`config.mk`:
```
export PLATFORM = ihp-sg13g2
export DESIGN_NAME = bsg_fifo_reorder_alloc_arbiter
export DESIGN_NICKNAME = d
export VERILOG_FILES = /design/src/rtl/bsg_fifo_reorder_pkg.sv /design/src/rtl/bsg_fifo_reorder_alloc_rr_pick.sv /design/src/rtl/bsg_fifo_reorder_alloc_arbiter.sv
export SDC_FILE = /design/constraint.sdc
export NUM_CORES = 1
export LEC_CHECK = 0
export BUFFER_PORTS_ARGS = -buffer_cell sg13g2_buf_2
export CORE_MARGIN = 35
export CORE_UTILIZATION = 53
export DETAILED_ROUTE_END_ITERATION = 12
export GPL_ROUTABILITY_DRIVEN = 0
export HOLD_SLACK_MARGIN = 0.1
export PLACE_DENSITY = 0.82
export SLEW_MARGIN = 20
export SYNTH_ARGS = -nofsm -noshare
export SYNTH_HDL_FRONTEND = slang
export SYNTH_SLANG_ARGS = --single-unit
```
`constraint.sdc`:
```
create_clock -name clk_i -period 2.5 [get_ports clk_i]
set_clock_uncertainty 0.05 [all_clocks]
set_input_delay 0.5 -clock clk_i [delete_from_list [all_inputs] [get_ports clk_i]]
set_output_delay 0.5 -clock clk_i [all_outputs]
set_load 0.02 [all_outputs]
```
`src/rtl/bsg_fifo_reorder_pkg.sv`:
```
`default_nettype none
// ============================================================================
//  Module      : bsg_fifo_reorder_pkg
//  Description : Shared types and width helpers for the reorder-FIFO
//                allocation arbiter.
//                  state_e         - arbiter FSM state encoding
//                  bsg_width       - bits needed to hold the value x
//                  bsg_safe_clog2  - ceil(log2(x)), never less than 1
//  Revision    : 1.0 - initial release
// ============================================================================
package bsg_fifo_reorder_pkg;

    typedef enum logic [0:0] {
        e_arb  = 1'b0,
        e_lock = 1'b1
    } state_e;

    // Number of bits needed to represent the value x itself (0..x).
    function automatic int bsg_width(input int x);
        return $clog2(x + 1);
    endfunction

    // Index width for x items; a single item still gets one bit.
    function automatic int bsg_safe_clog2(input int x);
        return (x <= 1) ? 1 : $clog2(x);
    endfunction

endpackage
`default_nettype wire

```
`src/rtl/bsg_fifo_reorder_alloc_rr_pick.sv`:
```
`default_nettype none
// ============================================================================
//  Module      : bsg_fifo_reorder_alloc_rr_pick
//  Description : Combinational round-robin pick. Masks the eligibility vector
//                with the lock mask, then selects the first set candidate
//                scanning i_rr_ptr, i_rr_ptr+1, ... modulo reqs_p.
//  Ports       : i_elig       - per-requester eligibility
//                i_rr_ptr     - round-robin head index
//                i_lock_mask  - candidates allowed this cycle
//                o_grant_oh   - one-hot grant (all zero if none)
//                o_grant_idx  - index of the granted requester
//                o_grant_v    - a grant was made
//  Revision    : 1.0 - initial release
// ============================================================================
module bsg_fifo_reorder_alloc_rr_pick
    import bsg_fifo_reorder_pkg::*;
#(
    parameter int reqs_p = 4,
    localparam int c_LG_REQS = bsg_safe_clog2(reqs_p)
) (
    input  logic [reqs_p-1:0]    i_elig,
    input  logic [c_LG_REQS-1:0] i_rr_ptr,
    input  logic [reqs_p-1:0]    i_lock_mask,
    output logic [reqs_p-1:0]    o_grant_oh,
    output logic [c_LG_REQS-1:0] o_grant_idx,
    output logic                 o_grant_v
);

    logic [reqs_p-1:0]    w_cand;
    int                   w_scan;
    logic [c_LG_REQS-1:0] w_idx;

    always_comb begin
        w_cand      = i_elig & i_lock_mask;
        o_grant_oh  = '0;
        o_grant_idx = '0;
        o_grant_v   = 1'b0;
        w_scan      = 0;
        w_idx       = '0;
        for (int off = 0; off < reqs_p; off++) begin
            // Explicit wrap so non-power-of-two requester counts rotate correctly.
            w_scan = int'(i_rr_ptr) + off;
            if (w_scan >= reqs_p) begin
                w_scan = w_scan - reqs_p;
            end
            w_idx = c_LG_REQS'(w_scan);
            if (!o_grant_v && w_cand[w_idx]) begin
                o_grant_v          = 1'b1;
                o_grant_idx        = w_idx;
                o_grant_oh[w_idx]  = 1'b1;
            end
        end
    end

endmodule
`default_nettype wire

```
`src/rtl/bsg_fifo_reorder_alloc_arbiter.sv`:
```
`default_nettype none
// ============================================================================
//  Module      : bsg_fifo_reorder_alloc_arbiter
//  Description : Shares the variable-allocation port of a reorder FIFO among
//                reqs_p requesters. One grant per cycle, round-robin, with a
//                starvation lock that reserves the port for a head requester
//                that has been blocked by lack of space for too long.
//  Ports       : clk_i, reset_i              - clock, sync active-high reset
//                req_v_i / req_amount_i      - per-requester request + size
//                req_yumi_o                  - one-hot grant
//                grant_id_o                  - base slot id (= fifo_alloc_id_i)
//                fifo_alloc_v_count_i        - free entries in the FIFO
//                fifo_alloc_id_i             - FIFO write-pointer base id
//                fifo_alloc_yumi_variable_o  - amount allocated this cycle
//                locked_o                    - starvation lock active
//  Option      : BSG_FIFO_REORDER_ALLOC_ARBITER_STATS_EN adds saturating
//                stat_grants_o, stat_slots_o and stat_locks_o counters.
//  Revision    : 1.0 - initial release
// ============================================================================
module bsg_fifo_reorder_alloc_arbiter
    import bsg_fifo_reorder_pkg::*;
#(
    parameter int reqs_p         = 4,
    parameter int els_p          = 16,
    parameter int starve_limit_p = 8,
    localparam int c_CNT_W   = bsg_width(els_p),
    localparam int c_LG_ELS  = bsg_safe_clog2(els_p),
    localparam int c_LG_REQS = bsg_safe_clog2(reqs_p)
) (
    input  logic                       clk_i,
    input  logic                       reset_i,
    input  logic [reqs_p-1:0]          req_v_i,
    input  logic [reqs_p*c_CNT_W-1:0]  req_amount_i,
    output logic [reqs_p-1:0]          req_yumi_o,
    output logic [c_LG_ELS-1:0]        grant_id_o,
    input  logic [c_CNT_W-1:0]         fifo_alloc_v_count_i,
    input  logic [c_LG_ELS-1:0]        fifo_alloc_id_i,
    output logic [c_CNT_W-1:0]         fifo_alloc_yumi_variable_o,
    output logic                       locked_o
`ifdef BSG_FIFO_REORDER_ALLOC_ARBITER_STATS_EN
    ,
    output logic [31:0]                stat_grants_o,
    output logic [31:0]                stat_slots_o,
    output logic [15:0]                stat_locks_o
`endif
);

    localparam int                    c_STARVE_W     = bsg_width(starve_limit_p);
    localparam logic [c_STARVE_W-1:0] c_STARVE_LIMIT = c_STARVE_W'(starve_limit_p);
    localparam logic [c_LG_REQS-1:0]  c_LAST_REQ     = c_LG_REQS'(reqs_p - 1);

    state_e                state_r,      w_state_n;
    logic [c_LG_REQS-1:0]  rr_ptr_r,     w_rr_ptr_n;
    logic [c_LG_REQS-1:0]  lock_id_r,    w_lock_id_n;
    logic [c_STARVE_W-1:0] starve_cnt_r, w_starve_cnt_n;

    logic [c_CNT_W-1:0]    w_amount [reqs_p];
    logic [reqs_p-1:0]     w_elig;
    logic [reqs_p-1:0]     w_lock_mask;
    logic [reqs_p-1:0]     w_grant_oh;
    logic [c_LG_REQS-1:0]  w_grant_idx;
    logic                  w_grant_v;
    logic [c_LG_REQS-1:0]  w_grant_next;
    logic                  w_head_v;
    logic                  w_head_elig;
    logic                  w_head_granted;

    // ------------------------------------------------------------------
    // Eligibility: request fits in the currently reported free space.
    // ------------------------------------------------------------------
    always_comb begin
        for (int i = 0; i < reqs_p; i++) begin
            w_amount[i] = req_amount_i[i*c_CNT_W +: c_CNT_W];
            w_elig[i]   = req_v_i[i] && (w_amount[i] <= fifo_alloc_v_count_i);
        end
    end

    // While locked, only the latched owner may win.
    always_comb begin
        w_lock_mask = '1;
        if (state_r == e_lock) begin
            w_lock_mask            = '0;
            w_lock_mask[lock_id_r] = 1'b1;
        end
    end

    bsg_fifo_reorder_alloc_rr_pick #(
        .reqs_p (reqs_p)
    ) u_rr_pick (
        .i_elig      (w_elig),
        .i_rr_ptr    (rr_ptr_r),
        .i_lock_mask (w_lock_mask),
        .o_grant_oh  (w_grant_oh),
        .o_grant_idx (w_grant_idx),
        .o_grant_v   (w_grant_v)
    );

    // ------------------------------------------------------------------
    // Outputs: forced quiet while reset is held.
    // ------------------------------------------------------------------
    always_comb begin
        req_yumi_o                 = '0;
        fifo_alloc_yumi_variable_o = '0;
        locked_o                   = 1'b0;
        grant_id_o                 = fifo_alloc_id_i;
        if (!reset_i) begin
            req_yumi_o = w_grant_oh;
            locked_o   = (state_r == e_lock);
            if (w_grant_v) begin
                fifo_alloc_yumi_variable_o = w_amount[w_grant_idx];
            end
        end
    end

    // ------------------------------------------------------------------
    // FSM, round-robin pointer and starvation counter.
    // ------------------------------------------------------------------
    assign w_grant_next   = (w_grant_idx == c_LAST_REQ) ? '0 : (w_grant_idx + c_LG_REQS'(1));
    assign w_head_v       = req_v_i[rr_ptr_r];
    assign w_head_elig    = w_elig[rr_ptr_r];
    assign w_head_granted = w_grant_v && (w_grant_idx == rr_ptr_r);

    always_comb begin
        w_state_n      = state_r;
        w_rr_ptr_n     = rr_ptr_r;
        w_lock_id_n    = lock_id_r;
        w_starve_cnt_n = starve_cnt_r;
        case (state_r)
            e_arb: begin
                if (w_grant_v) begin
                    w_rr_ptr_n = w_grant_next;
                end
                if (!w_head_v || w_head_granted) begin
                    w_starve_cnt_n = '0;
                end else if (!w_head_elig && (starve_cnt_r != '1)) begin
                    w_starve_cnt_n = starve_cnt_r + c_STARVE_W'(1);
                end
                // Owner is the head that starved, not wherever rr_ptr moves to.
                if (w_starve_cnt_n >= c_STARVE_LIMIT) begin
                    w_state_n   = e_lock;
                    w_lock_id_n = rr_ptr_r;
                end
            end
            e_lock: begin
                // Only lock_id_r can be granted here, so w_grant_next = lock_id_r+1.
                if (w_grant_v) begin
                    w_state_n      = e_arb;
                    w_rr_ptr_n     = w_grant_next;
                    w_starve_cnt_n = '0;
                end
            end
            default: begin
                w_state_n = e_arb;
            end
        endcase
    end

    always_ff @(posedge clk_i) begin
        if (reset_i) begin
            state_r      <= e_arb;
            rr_ptr_r     <= '0;
            lock_id_r    <= '0;
            starve_cnt_r <= '0;
        end else begin
            state_r      <= w_state_n;
            rr_ptr_r     <= w_rr_ptr_n;
            lock_id_r    <= w_lock_id_n;
            starve_cnt_r <= w_starve_cnt_n;
        end
    end

`ifdef BSG_FIFO_REORDER_ALLOC_ARBITER_STATS_EN
    // ------------------------------------------------------------------
    // Saturating statistics counters.
    // ------------------------------------------------------------------
    logic [31:0] r_stat_grants;
    logic [31:0] r_stat_slots;
    logic [15:0] r_stat_locks;
    logic [32:0] w_slots_sum;

    assign w_slots_sum = {1'b0, r_stat_slots} + 33'(fifo_alloc_yumi_variable_o);

    always_ff @(posedge clk_i) begin
        if (reset_i) begin
            r_stat_grants <= '0;
            r_stat_slots  <= '0;
            r_stat_locks  <= '0;
        end else begin
            if (w_grant_v && (r_stat_grants != '1)) begin
                r_stat_grants <= r_stat_grants + 32'd1;
            end
            if (w_grant_v) begin
                r_stat_slots <= w_slots_sum[32] ? '1 : w_slots_sum[31:0];
            end
            if ((state_r == e_arb) && (w_state_n == e_lock) && (r_stat_locks != '1)) begin
                r_stat_locks <= r_stat_locks + 16'd1;
            end
        end
    end

    assign stat_grants_o = r_stat_grants;
    assign stat_slots_o  = r_stat_slots;
    assign stat_locks_o  = r_stat_locks;
`endif

`ifndef SYNTHESIS
    // ------------------------------------------------------------------
    // Protocol checks on the requester side.
    // ------------------------------------------------------------------
    for (genvar gi = 0; gi < reqs_p; gi++) begin : g_req_assert
        a_hold_v : assert property (@(posedge clk_i) disable iff (reset_i)
            (req_v_i[gi] && !req_yumi_o[gi]) |=> req_v_i[gi]);
        a_hold_amount : assert property (@(posedge clk_i) disable iff (reset_i)
            (req_v_i[gi] && !req_yumi_o[gi]) |=> $stable(req_amount_i[gi*c_CNT_W +: c_CNT_W]));
        a_amount_range : assert property (@(posedge clk_i) disable iff (reset_i)
            req_v_i[gi] |-> (req_amount_i[gi*c_CNT_W +: c_CNT_W] <= c_CNT_W'(els_p)));
    end
`endif

endmodule
`default_nettype wire

```
== Word level (Yosys, flattened, before mapping) ==
Cells that the tools add are included.

* Bits in registers: 9
* Word-level logic and storage cells: 121

* $lt $le $gt $ge: 21
* $add $sub $neg: 9
* Multiplexer cells: 56
* Reductions and logical operators: 21
* Equal/unequal tests: 4
* Bitwise operators: 6

{| class="wikitable"
|+ Operators by type and width
! kind !! count
|-
| $mux 4 || 10
|-
| $le 5x5->1 || 4
|-
| $mux 2 || 10
|-
| $mux 5 || 4
|-
| $lt 2x3->1 const B || 6
|-
| $mux 1 || 18
|-
| $logic_and 1x1->1 || 14
|-
| $bmux 1 s2 || 6
|-
| $ge 3x3->1 const B || 4
|-
| $or 4x4->4 || 3
|-
| $bmux 5 s2 || 1
|-
| $demux 1 s2 || 5
|-
| $ge 2x1->1 const B || 5
|-
| $pmux 4 s2 || 1
|-
| $sub 2x1->2 const B || 4
|-
| $add 2x2->3 const B || 2
|-
| $logic_not 1->1 || 5
|-
| $add 4x1->4 const B || 1
|-
| $and 4x4->4 || 1
|-
| $ge 4x4->1 const B || 1
|-
| $ne 4x4->1 const B || 1
|-
| $add 2x1->3 const B || 1
|-
| $ge 2x3->1 const B || 1
|-
| $not 2->3 || 1
|-
| other kinds (8) || 8
|}

== Logic depth before layout (Yosys ltp) ==
Gate-level depths: netlist of the first run.

* Depth in word-level cells: 26
* Mapped depth: 10
* Gate-level depth less buffers: 8

== Hierarchy ==
A second synthesis of the first run with hierarchy kept.

* Cell total of the unflattened synthesis: 214
* Area total of the unflattened synthesis: 2514.6 um^2

{| class="wikitable"
|+ Modules (own cells, without submodules)
! module !! times used !! cells an instance !! area an instance (um^2)
|-
| bsg_fifo_reorder_alloc_arbiter || 1 || 182 || 2202.6
|-
| bsg_fifo_reorder_alloc_rr_pick || 1 || 32 || 312.1
|}

== Least setup slack after synthesis of the first run ==
OpenSTA, ideal clock, no wires.

* Path type: input-to-output
* Start point: input req_amount_i[15]
* End point: output fifo_alloc_yumi_variable_o[0]
* Data arrival time: 1753 ps
* Buffers on the path: 1
* Stages on the path: 9
* Slack: 197 ps
* Cell sequence: nor2b_2 a221oi_1 a221oi_1 or2_2 a221oi_1 o21ai_1 buf_4 mux4_1 and2_1

* Word-level cells in the longest chain between the ends: 21
* Elaborated cells between the ends (all ways): 31
* Classes of those cells: order compare: 1; mux: 21; bitwise: 2; reduce/logical: 7

{| class="wikitable"
|+ Ends and longest elaborated chain
! element !! RTL line !! text
|-
| start, declared || bsg_fifo_reorder_alloc_arbiter.sv:33 || <nowiki>input logic [reqs_p*c_CNT_W-1:0] req_amount_i,</nowiki>
|-
| $le 5x5->1 || bsg_fifo_reorder_alloc_arbiter.sv:74 || <nowiki>w_elig[i] = req_v_i[i] && (w_amount[i] <= fifo_alloc_v_count_i);</nowiki>
|-
| $logic_and 1x1->1 || bsg_fifo_reorder_alloc_arbiter.sv:74 ||
|-
| $and 4x4->4 || bsg_fifo_reorder_alloc_rr_pick.sv:34 || <nowiki>w_cand = i_elig & i_lock_mask;</nowiki>
|-
| $bmux 1 s2 || bsg_fifo_reorder_alloc_rr_pick.sv:47 || <nowiki>if (!o_grant_v && w_cand[w_idx]) begin</nowiki>
|-
| $mux 1 (implied by the code) || bsg_fifo_reorder_alloc_rr_pick.sv:47 ||
|-
| $mux 1 || bsg_fifo_reorder_alloc_rr_pick.sv:47 ||
|-
| $logic_not 1->1 || bsg_fifo_reorder_alloc_rr_pick.sv:47 ||
|-
| $logic_and 1x1->1 || bsg_fifo_reorder_alloc_rr_pick.sv:47 ||
|-
| [4 not listed] || - ||
|-
| $logic_not 1->1 || bsg_fifo_reorder_alloc_rr_pick.sv:47 ||
|-
| $logic_and 1x1->1 || bsg_fifo_reorder_alloc_rr_pick.sv:47 ||
|-
| $mux 2 || bsg_fifo_reorder_alloc_rr_pick.sv:47 ||
|-
| $not 2->3 (implied by the code) || bsg_fifo_reorder_alloc_arbiter.sv:110 || <nowiki>fifo_alloc_yumi_variable_o = w_amount[w_grant_idx];</nowiki>
|-
| $bmux 5 s2 || bsg_fifo_reorder_alloc_arbiter.sv:110 ||
|-
| $mux 5 (implied by the code) (2 in series) || bsg_fifo_reorder_alloc_arbiter.sv:110 ||
|-
| $mux 5 * || bsg_fifo_reorder_alloc_arbiter.sv:109 || <nowiki>if (w_grant_v) begin</nowiki>
|-
| $mux 5 * || bsg_fifo_reorder_alloc_arbiter.sv:106 || <nowiki>if (!reset_i) begin</nowiki>
|-
| end, declared || bsg_fifo_reorder_alloc_arbiter.sv:38 || <nowiki>output logic [c_CNT_W-1:0] fifo_alloc_yumi_variable_o,</nowiki>
|}

Mark *: on every way between the ends. The rest lies on a longest branch, timed or not. The select of a mux whose other input is x is not followed.

== Worst setup path after layout of the first run ==
* Start point: input req_amount_i[15]
* End point: output fifo_alloc_yumi_variable_o[2]

* Word-level cells in the longest chain between the ends: 21
* Elaborated cells between the ends (all ways): 31
* Classes of those cells: order compare: 1; mux: 21; bitwise: 2; reduce/logical: 7

{| class="wikitable"
|+ Ends and longest elaborated chain
! element !! RTL line
|-
| $le 5x5->1 * || bsg_fifo_reorder_alloc_arbiter.sv:74
|-
| $logic_and 1x1->1 * || bsg_fifo_reorder_alloc_arbiter.sv:74
|-
| $and 4x4->4 * || bsg_fifo_reorder_alloc_rr_pick.sv:34
|-
| $bmux 1 s2 || bsg_fifo_reorder_alloc_rr_pick.sv:47
|-
| $mux 1 (implied by the code) || bsg_fifo_reorder_alloc_rr_pick.sv:47
|-
| $mux 1 || bsg_fifo_reorder_alloc_rr_pick.sv:47
|-
| $logic_not 1->1 || bsg_fifo_reorder_alloc_rr_pick.sv:47
|-
| $logic_and 1x1->1 || bsg_fifo_reorder_alloc_rr_pick.sv:47
|-
| [4 not listed] || -
|-
| $logic_not 1->1 || bsg_fifo_reorder_alloc_rr_pick.sv:47
|-
| $logic_and 1x1->1 || bsg_fifo_reorder_alloc_rr_pick.sv:47
|-
| $mux 2 || bsg_fifo_reorder_alloc_rr_pick.sv:47
|-
| $not 2->3 (implied by the code) || bsg_fifo_reorder_alloc_arbiter.sv:110
|-
| $bmux 5 s2 || bsg_fifo_reorder_alloc_arbiter.sv:110
|-
| $mux 5 (implied by the code) (2 in series) || bsg_fifo_reorder_alloc_arbiter.sv:110
|-
| $mux 5 * || bsg_fifo_reorder_alloc_arbiter.sv:109
|-
| $mux 5 * || bsg_fifo_reorder_alloc_arbiter.sv:106
|}

Marked as above.

==> flow_summary.yaml, run 1 <==
final_layout:
  insertedDiodeCount: 0
  drive_above_1_share_pct: 24.7
  final_nets: 291
  nFillCells: 194
  areaGrowthSynthToFinish_pct: 31.6
floorplan:
  fp.dieArea_sq_mm: 0.0182
  initial_core_util_pct: 57.2
  coreArea_sq_mm: 0.00392
  pin_count: 49
  die_h_um: 135
  rows: 16
  die_width_um: 135
  tap_cells: 0
setup_path:
  end_kind: "primary output"
  crit_arrival_ns: 2.05
  required_ns: 1.95
  critical_path_class: "input port to primary output"
  startpoint_type: "input port"
  crit_fanout: 6
sta:
  drv_fanout: 0
  period_needed_ns: 2.60
  fmax_ghz: 0.384
  slew_headroom_pct: 90.0
  tightest_slew_ns: 0.250
  setup_violations: 6
  final_max_slew_viol_count: 0
  fin_ws_ns: -0.102
  rsz0062_at_grt: "yes"
  hold_viol: 0
  holdWs_ns: 0.260
  finalCritPeriodShare_pct: 104
synth:
  seq_area_frac_synth_pct: 19.7
  synth_most_common_cell: "nor2_1"
  ys_ff_latch: 9
  yosys_warnings: 1
  ys.flop_type: "dfrbpq_1"
  netlist_instances: 188
  synth.distinct_cells: 30
  syn_avg_cell_area_sq_um: 11.9
  synth_area_leaders: "dfrbpq_1 20%, mux4_1 8.5%, a221oi_1 7.8%, o21ai_1 7.3%, nor2_1 6.1%"
  yosys.area.top_type: "dfrbpq_1"
  netlist_top_cells_count: "19 x nor2_1, 18 x o21ai_1, 15 x a21oi_1"
  synth_top_area_share_pct: 19.7
  netlist_area_sq_mm: 0.00224
clock_network:
  worstSkewPairLatency_ns: 0.16
  cts_buffers: 3
  clk_pin_slew_ns: 0.06
  htree_levels: 1
  clkSinkCount: 9
  cts_tree: "built"
  cts-root-buf: "buf_2"
  max-clock-path-buffers: 2
route:
  drtIter0Drc: 169
  routed_wl_um: 7010
  drc: 0
  vias: 1636
  wire_per_inst_um: 27.5
  via_per_inst: 6.42
  ant_nets: 0
  dr.pass1.iters: 4
global_routing:
  grt.overflow.total: 0
  grtUsageTotal_pct: 4.91
  grt_pass1_wl_um: 10100
  grt_antenna_before_repair: 0
  grt_pass1_vias: 1551
  grt_start_max_net_pins: 9
pwr:
  power.switching_uw: 164
  power.clock.fraction_pct: 10.8
  ir_drop_mv: 2.28
  cell_internal_pwr_uw: 360
  power.total_uw: 525
  p_per_area_mw_per_mm2: 178
  combPwrFrac_pct: 46.8
  seq_power_share_pct: 42.4
  p_sw_share_pct: 31.3
  p_leak_uw: 0.0793
run_status:
  status: "finished with violations"
  violations: "negative setup slack"
worst_hold_path:
  worst_hold_path_type: "flip-flop to flip-flop"
place:
  dp_hpwl_um: 5700
  portBuffers: 40
run:
  drv_cap: 0
-- state kept, by name, indices dropped and copies added, names as in the netlist --
| register | count |
|---|---|
| state_r | 1 |
| rr_ptr_r | 2 |
| lock_id_r | 2 |
| starve_cnt_r | 4 |
-- power groups by stage --
stage / registers [uW] / logic (uW) / clock network (uW)
3_3_place_gp: 224 / 205 / 0
6_report: 222 / 246 / 56.7
4_1_cts: 221 / 215 / 58.6
5_1_grt: 222 / 261 / 64.7
2_1_floorplan: 221 / 146 / 0
3_5_place_dp: 225 / 211 / 0
-- cell families (layout without fill, tap and decap cells) --
logic type | count (synthesis) | after routing | synth area share (%)
and+or+nand+nor | 93 | 93 | 36.1
AOI/OAI and AO/OA | 53 | 53 | 25.2
buffers and inverters | 25 | 84 | 8.58
DFF | 9 | 9 | 19.7
muxes | 7 | 7 | 10.1
other | 1 | 9 | 0.324
-- repair_timing --
item | 4_1_cts | 5_1_grt
gates resized for setup | 3 | 17
hold buffers | 0 | 0
pin swaps | 4 | 11
setup buffers | 2 | 6
endpoints found under the setup margin | 6 | 6
-- per-stage QoR --
| step | setup WS (ns) | utilization, % | setup TNS [ns] | std cells | instance area (sq um) |
|---|---|---|---|---|---|
| floorplan | 0.197 | - | 0 | 196 | 2300 |
| detailed placement | -0.0252 | 68.9 | -0.114 | 243 | 2700 |
| global route | -0.135 | 75.3 | -0.608 | 255 | 2950 |
| finish | -0.102 | 75.3 | -0.293 | 255 | 2950 |
| CTS | 0.0000879 | 70.6 | 0 | 249 | 2770 |
| global placement | 0.0333 | 68.9 | 0 | 243 | 2700 |
-- layout make-up --
cell class | instances | area, sq um | area share, %
multi-input combinational | 153 | 1620 | 55.0
clock inverter | 1 | 5.44 | 0.185
sequential | 9 | 441 | 14.9
inverter | 15 | 96.2 | 3.26
tie | 9 | 65.3 | 2.21
clock buffer | 3 | 27.2 | 0.923
timing repair buffer | 65 | 691 | 23.4
-- final timing paths --
check | to | slack (ns) | depth (start not counted) | start
max | fifo_alloc_yumi_variable_o[2] | -0.10 | 11 | req_amount_i[15]
min | starve_cnt_r[2] | 0.26 | 2 | starve_cnt_r[2]
max reg2reg | lock_id_r[1] | 0.90 | 8 | rr_ptr_r[0]
min reg2reg | starve_cnt_r[2] | 0.26 | 2 | starve_cnt_r[2]
-- layout by cell type (no fill, tap or decap) --
master,synthesis,layout
inv_1,14,14
or2_2,1,1
nand3_1,5,5
nand2_1,14,14
nand3b_1,1,1
a21oi_1,15,15
nor3_2,0,1
a221oi_1,12,12
nor2b_2,2,4
tiehi,1,9
o21ai_1,18,18
nor2b_1,9,7
buf_8,1,5
nor2_1,19,17
and2_1,12,12
inv_2,0,1
dfrbpq_1,9,9
and3_1,1,1
nand2b_1,14,14
nor2_2,1,3
mux4_1,5,5
buf_4,1,4
buf_2,1,42
buf_16,0,1
inv_8,1,1
or2_1,5,5
or3_1,1,1
nor4_1,2,2
mux2_1,2,2
nor3_1,6,5
a21o_1,3,3
a22oi_1,5,5
buf_1,7,16
-- layer usage --
layer	wire length (um)	vias to the layer above	GRT usage (%)
Metal1	-	795	-
Metal2	3750	762	12.4
Metal3	2950	79	7.75
Metal4	309	0	0.0249
Metal5	0	-	0
-- critical path: stages --
cell and delay, ns:
buf_2 0.06, nor2b_2 0.12, a221oi_1 0.09, a221oi_1 0.21, or2_2 0.17, a221oi_1 0.08
o21ai_1 0.16, buf_4 0.18, mux4_1 0.26, and2_1 0.12, buf_8 0.09
Note: power is estimated with default switching activity, not from simulation.
==> run 2: changes to the inputs <==
Settings changed: CORE_UTILIZATION 53 to 43, PLACE_DENSITY 0.82 to 0.68.
==> run 2 against run 1 <==
Final area grew 5.8%. First-iteration DRC count shrank 31%. Non-clock buffer count grew 9. Hold slack gained 0.011 ns. Critical path depth grew 3. Critical endpoint is now fifo_alloc_yumi_variable_o[3]. Total power grew 7.1%. Final cell count grew 3.5%. Critical path type unchanged. Clock power grew 36%. The run still ends with negative setup slack unresolved. Setup slack gained 0.047 ns. Die area grew 11%. Register-to-register slack lost 0.10 ns. Highest routed layer unchanged.
==> flow_summary.yaml, run 2 (synthesis results as in run 1) <==
global_routing:
  grt.overflow.total: 0
  grt_pass1_wl_um: 9960
  grtUsageTotal_pct: 4.37
  grt_start_max_net_pins: 9
  grt_pass1_vias: 1553
  grt_antenna_before_repair: 0
sta:
  drv_fanout: 0
  holdWs_ns: 0.271
  tightest_slew_ns: 0.260
  slew_headroom_pct: 89.6
  fin_ws_ns: -0.0554
  finalCritPeriodShare_pct: 102
  hold_viol: 0
  fmax_ghz: 0.391
  final.setup.tns_ns: -0.275
  setup_violations: 6
  final_max_slew_viol_count: 0
  period_needed_ns: 2.56
  rsz0062_at_grt: "yes"
place:
  portBuffers: 40
  dp_hpwl_um: 5850
  dp.cells: 246
clock_network:
  cts_buffers: 3
  cts-root-buf: "buf_4"
  clk_pin_slew_ns: 0.04
  max-clock-path-buffers: 2
  worstSkewPairLatency_ns: 0.16
  cts_hold_buf: 0
  cts_tree: "built"
  htree_levels: 1
  clkSinkCount: 9
pwr:
  power.switching_uw: 168
  seq_power_share_pct: 39.7
  p_per_area_mw_per_mm2: 180
  p_leak_uw: 0.133
  combPwrFrac_pct: 46.5
  cell_internal_pwr_uw: 394
  p_sw_share_pct: 29.9
  ir_drop_mv: 4.15
  power.clock.fraction_pct: 13.8
final_layout:
  top_register: "starve_cnt_r"
  stdcell_count: 264
  areaGrowthSynthToFinish_pct: 39.2
  mostFrequentLayoutCell: "buf_2"
  regArea_sq_um: 441
  drive_above_1_share_pct: 24.2
  final_nets: 300
  final_util_pct: 63.7
  insertedDiodeCount: 0
  largest_register_ffs: 4
  top_regs: "starve_cnt_r: 4 flops, lock_id_r: 2 flops, rr_ptr_r: 2 flops"
  layout_common_cells: "33 x buf_2, 26 x buf_1, 18 x nor2_1, 18 x o21ai_1, 15 x a21oi_1"
  multi_input_comb_area_sq_mm: 0.00163
  nFillCells: 265
floorplan:
  die_h_um: 142
  initial_core_util_pct: 45.8
  fp.dieArea_sq_mm: 0.0202
  rows: 18
  coreArea_sq_mm: 0.00490
  pin_count: 49
  die_width_um: 142
  tap_cells: 0
run_status:
  status: "finished with violations"
  violations: "negative setup slack"
route:
  wl_metal4_um: 430
  route.metal3.wl_um: 2820
  via_per_inst: 6.29
  wire_per_inst_um: 27.6
  routed_wl_um: 7290
  wl_metal2_um: 4040
  dr.pass1.iters: 4
  vias: 1660
  drc: 0
  drtIter0Drc: 116
  ant_nets: 0
setup_path:
  worstPathCellList: "buf_2 -> nor2b_2 -> a221oi_1 -> a221oi_1 -> buf_2 -> buf_1 -> buf_1 -> or3_1 -> a21oi_1 -> a221oi_1 -> buf_2 -> mux4_1 -> and2_1 -> buf_8"
  crit_family: "buffers and inverters"
  critical_path_class: "input port to primary output"
  startpoint_type: "input port"
  slowest_stage: "buf_2"
  required_ns: 1.95
  slowest_delay_ns: 0.19
  crit_fanout: 6
  cp.buffers_inverters: 6
  crit_arrival_ns: 2.01
  end_kind: "primary output"
run:
  drv_cap: 0
worst_hold_path:
  worst_hold_path_type: "flip-flop to flip-flop"
## run 2: routing by layer
layer   share of wire (%)  vias to the layer above  track usage, %
Metal5                  0                        -               0
Metal4                5.9                        0          0.0224
Metal3                 39                       68            6.53
Metal2                 55                      775            11.5
Metal1                  -                      817               -
## run 2: area by class of cell
cell class	count	area share, %
Multi-Input combinational cell	153	52.2
Timing Repair Buffer	74	26.8
Sequential cell	9	14.1
Inverter	15	3.20
Tie cell	9	2.09
Clock buffer	3	1.40
Clock inverter	1	0.174
## run 2: final timing paths
| kind | start | endpoint | slack (ns) | cells after the start |
|---|---|---|---|---|
| hold / removal | starve_cnt_r[2] | starve_cnt_r[2] | 0.27 | 2 |
| setup / recovery | req_amount_i[3] | fifo_alloc_yumi_variable_o[3] | -0.06 | 14 |
| setup reg to reg | rr_ptr_r[0] | lock_id_r[1] | 0.80 | 9 |
| hold reg to reg | starve_cnt_r[2] | starve_cnt_r[2] | 0.27 | 2 |
## run 2: power by group through the flow
stage | Clock [uW] | Sequential [uW] | Combinational (uW)
3_5_place_dp | 0 | 225 | 213
5_1_grt | 86.0 | 223 | 278
2_1_floorplan | 0 | 221 | 146
3_3_place_gp | 0 | 224 | 209
4_1_cts | 79.5 | 222 | 217
6_report | 77.3 | 223 | 261
## run 2: through the flow
| step | cell area, sq um | total power, uW | setup slack [ns] |
|---|---|---|---|
| after global placement | 2720 | 432 | 0.0313 |
| after global routing | 3120 | 587 | -0.132 |
| after CTS | 2790 | 519 | 0.00135 |
| final | 3120 | 562 | -0.0554 |
| after floorplan | 2300 | 368 | 0.197 |
| after detailed placement | 2720 | 438 | -0.0153 |
## run 2: what timing repair did
item | in CTS | in global routing
setup buffers | 3 | 11
pin swaps | 2 | 19
gates resized for setup | 0 | 30
setup endpoints to repair | 5 | 6
## run 2: worst register-to-register path: cells and delay by family (launching register included)
family,cells,stage delay (ns)
flip-flops,1,0.23
AND/OR/NAND/NOR,3,0.44
AO/OA/AOI/OAI,2,0.35
buffers and inverters,3,0.33
multiplexers,1,0.19
==> run 3: changes to the inputs <==
Clock period 2.5 ns to 2.4 ns, I/O delays scaled along.
==> run 3 against run 2 <==
The run still ends with negative setup slack unresolved. Critical endpoint is now fifo_alloc_yumi_variable_o[2]. Count of clock-buffer cells in the layout unchanged. Global-route usage increased by 0.45 points. Largest power group unchanged. Final area rose by 1.7%. Wire length fell by 0.47%. Combinational power up 9.2%. Sequential share of layout area shrank 0.23 points. Total power up 6.8%. Critical path depth decreased by 2. Flip-flop and latch count stayed put. Final cell count is 4.9% higher. First-iteration DRC count rose by 34%.
==> flow_summary.yaml, run 3 (synthesis results as in run 1) <==
final_layout:
  top_regs: "starve_cnt_r: 4 flops, lock_id_r: 2 flops, rr_ptr_r: 2 flops"
  stdcell_count: 277
  top_register: "starve_cnt_r"
  final_nets: 313
  mostFrequentLayoutCell: "buf_1"
  stdcell_area_sq_mm: 0.00317
  insertedDiodeCount: 0
  drive_above_1_share_pct: 23.8
  areaGrowthSynthToFinish_pct: 41.5
  largest_register_ffs: 4
  layout_common_cells: "40 x buf_1, 36 x buf_2, 18 x o21ai_1"
route:
  wl_metal2_um: 3890
  route.metal3.wl_um: 2660
  routed_wl_um: 7260
  wire_per_inst_um: 26.2
  drtIter0Drc: 156
  ant_nets: 0
  wl_metal4_um: 711
  dr.pass1.iters: 4
  via_per_inst: 6.05
  drc: 0
  vias: 1677
run:
  drv_cap: 0
sta:
  rsz0062_at_grt: "yes"
  holdWs_ns: 0.256
  period_needed_ns: 2.49
  fmax_ghz: 0.401
  slew_headroom_pct: 90.7
  hold_viol: 0
  setup_violations: 6
  fin_ws_ns: -0.0939
  final.setup.tns_ns: -0.421
  final_max_slew_viol_count: 0
  finalCritPeriodShare_pct: 104
  tightest_slew_ns: 0.232
  drv_fanout: 0
clock_network:
  worstSkewPairLatency_ns: 0.17
  clkSinkCount: 9
  max-clock-path-buffers: 2
  cts_hold_buf: 0
  clk_pin_slew_ns: 0.04
  cts_buffers: 3
  htree_levels: 1
  cts_tree: "built"
  cts-root-buf: "buf_4"
pwr:
  ir_drop_mv: 2.23
  power.switching_uw: 181
  seq_power_share_pct: 38.8
  p_sw_share_pct: 30.1
  power.total_uw: 600
  p_leak_uw: 0.127
  cell_internal_pwr_uw: 419
  power.clock.fraction_pct: 13.7
  combPwrFrac_pct: 47.5
  p_per_area_mw_per_mm2: 189
worst_hold_path:
  min_from: "starve_cnt_r[2]"
  whs_endpoint: "starve_cnt_r[2]"
  worst_hold_path_type: "flip-flop to flip-flop"
  holdPathStages: 2
floorplan:
  coreArea_sq_mm: 0.00490
  die_width_um: 142
  die_h_um: 142
  tap_cells: 0
  initial_core_util_pct: 45.8
  rows: 18
  pin_count: 49
  fp.dieArea_sq_mm: 0.0202
setup_path:
  r2r_slack_ns: 0.25
  crit_fanout: 6
  slowest_delay_ns: 0.21
  r2r_start: "state_r"
  startpoint_type: "input port"
  worst_r2r_path_depth: 21
  worstPathCellList: "buf_2 -> nand2b_1 -> a221oi_1 -> o21ai_1 -> a21o_1 -> a221oi_1 -> o21ai_1 -> buf_2 -> buf_8 -> mux4_1 -> and2_1 -> buf_8"
  crit_arrival_ns: 1.96
  end_kind: "primary output"
  r2r-end: "rr_ptr_r[0]"
  required_ns: 1.87
  critical_path_class: "input port to primary output"
  slowest_stage: "a221oi_1"
place:
  placed_area_sq_mm: 0.00278
  dp.cells: 254
  portBuffers: 40
  dp_hpwl_um: 5860
global_routing:
  grt_start_max_net_pins: 9
  grt_antenna_before_repair: 0
  grt.overflow.total: 0
  grt_pass1_vias: 1672
  grtUsageTotal_pct: 4.82
  grt_pass1_wl_um: 10900
run_status:
  violations: "negative setup slack"
  status: "finished with violations"
run 3: cell types whose count changed in the layout (fill, tap and decap cells not counted), sizes merged:
cell	previous run	this run
buf	77	90
run 3: routing by layer:
layer   part of all wire (%)  vias to the layer above  track usage, %
Metal1                     -                      846               -
Metal4                   9.8                        0           0.559
Metal5                     0                        -               0
Metal2                    54                      732            12.9
Metal3                    37                       99            6.60
run 3: per-stage QoR:
stage	utilization (%)	setup WS (ns)
4_1_cts	63.3	-0.0150
2_1_floorplan	-	0.137
6_report	64.8	-0.0939
5_1_grt	64.8	-0.199
3_3_place_gp	56.8	-0.0353
3_5_place_dp	56.8	-0.0995
run 3: area by class of cell:
class	instances	area [sq um]
clock inverters	1	5.44
clock buffers	3	43.5
fillers	274	1730
multi-input cells	153	1640
repair buffers	87	880
inverters	15	102
tie cells	9	65.3
flip-flops and latches	9	441
run 3: worst max-delay path by stage:
stage / endpoint / slack [ns] / from / depth (start not counted)
detailed placement: fifo_alloc_yumi_variable_o[2] / -0.1 / fifo_alloc_v_count_i[1] / 11
global placement: fifo_alloc_yumi_variable_o[3] / -0.04 / fifo_alloc_v_count_i[1] / 11
finish: fifo_alloc_yumi_variable_o[2] / -0.09 / req_amount_i[6] / 12
global route: fifo_alloc_yumi_variable_o[2] / -0.20 / req_amount_i[6] / 12
CTS: fifo_alloc_yumi_variable_o[2] / -0.01 / req_amount_i[0] / 12
floorplan: fifo_alloc_yumi_variable_o[0] / 0.14 / req_amount_i[15] / 9
run 3: repair_timing:
item / CTS / global route
setup buffers: 19 / 4
pin swaps: 8 / 11
setup endpoints to repair: 6 / 7
resized for setup: 14 / 13
run 3: power groups by stage:
stage	Clock [uW]	Combinational, uW	Sequential [uW]
2_1_floorplan	0	153	231
6_report	82.3	285	233
5_1_grt	93.0	307	234
3_3_place_gp	0	222	233
4_1_cts	83.9	267	232
3_5_place_dp	0	227	235
run 3: worst max-delay path, delay by kind of cell:
kind / cells / cell delay [ns]
AO/OA/AOI/OAI: 5 / 0.75
buffers and inverters: 4 / 0.34
AND/OR/NAND/NOR: 2 / 0.20
multiplexers: 1 / 0.20
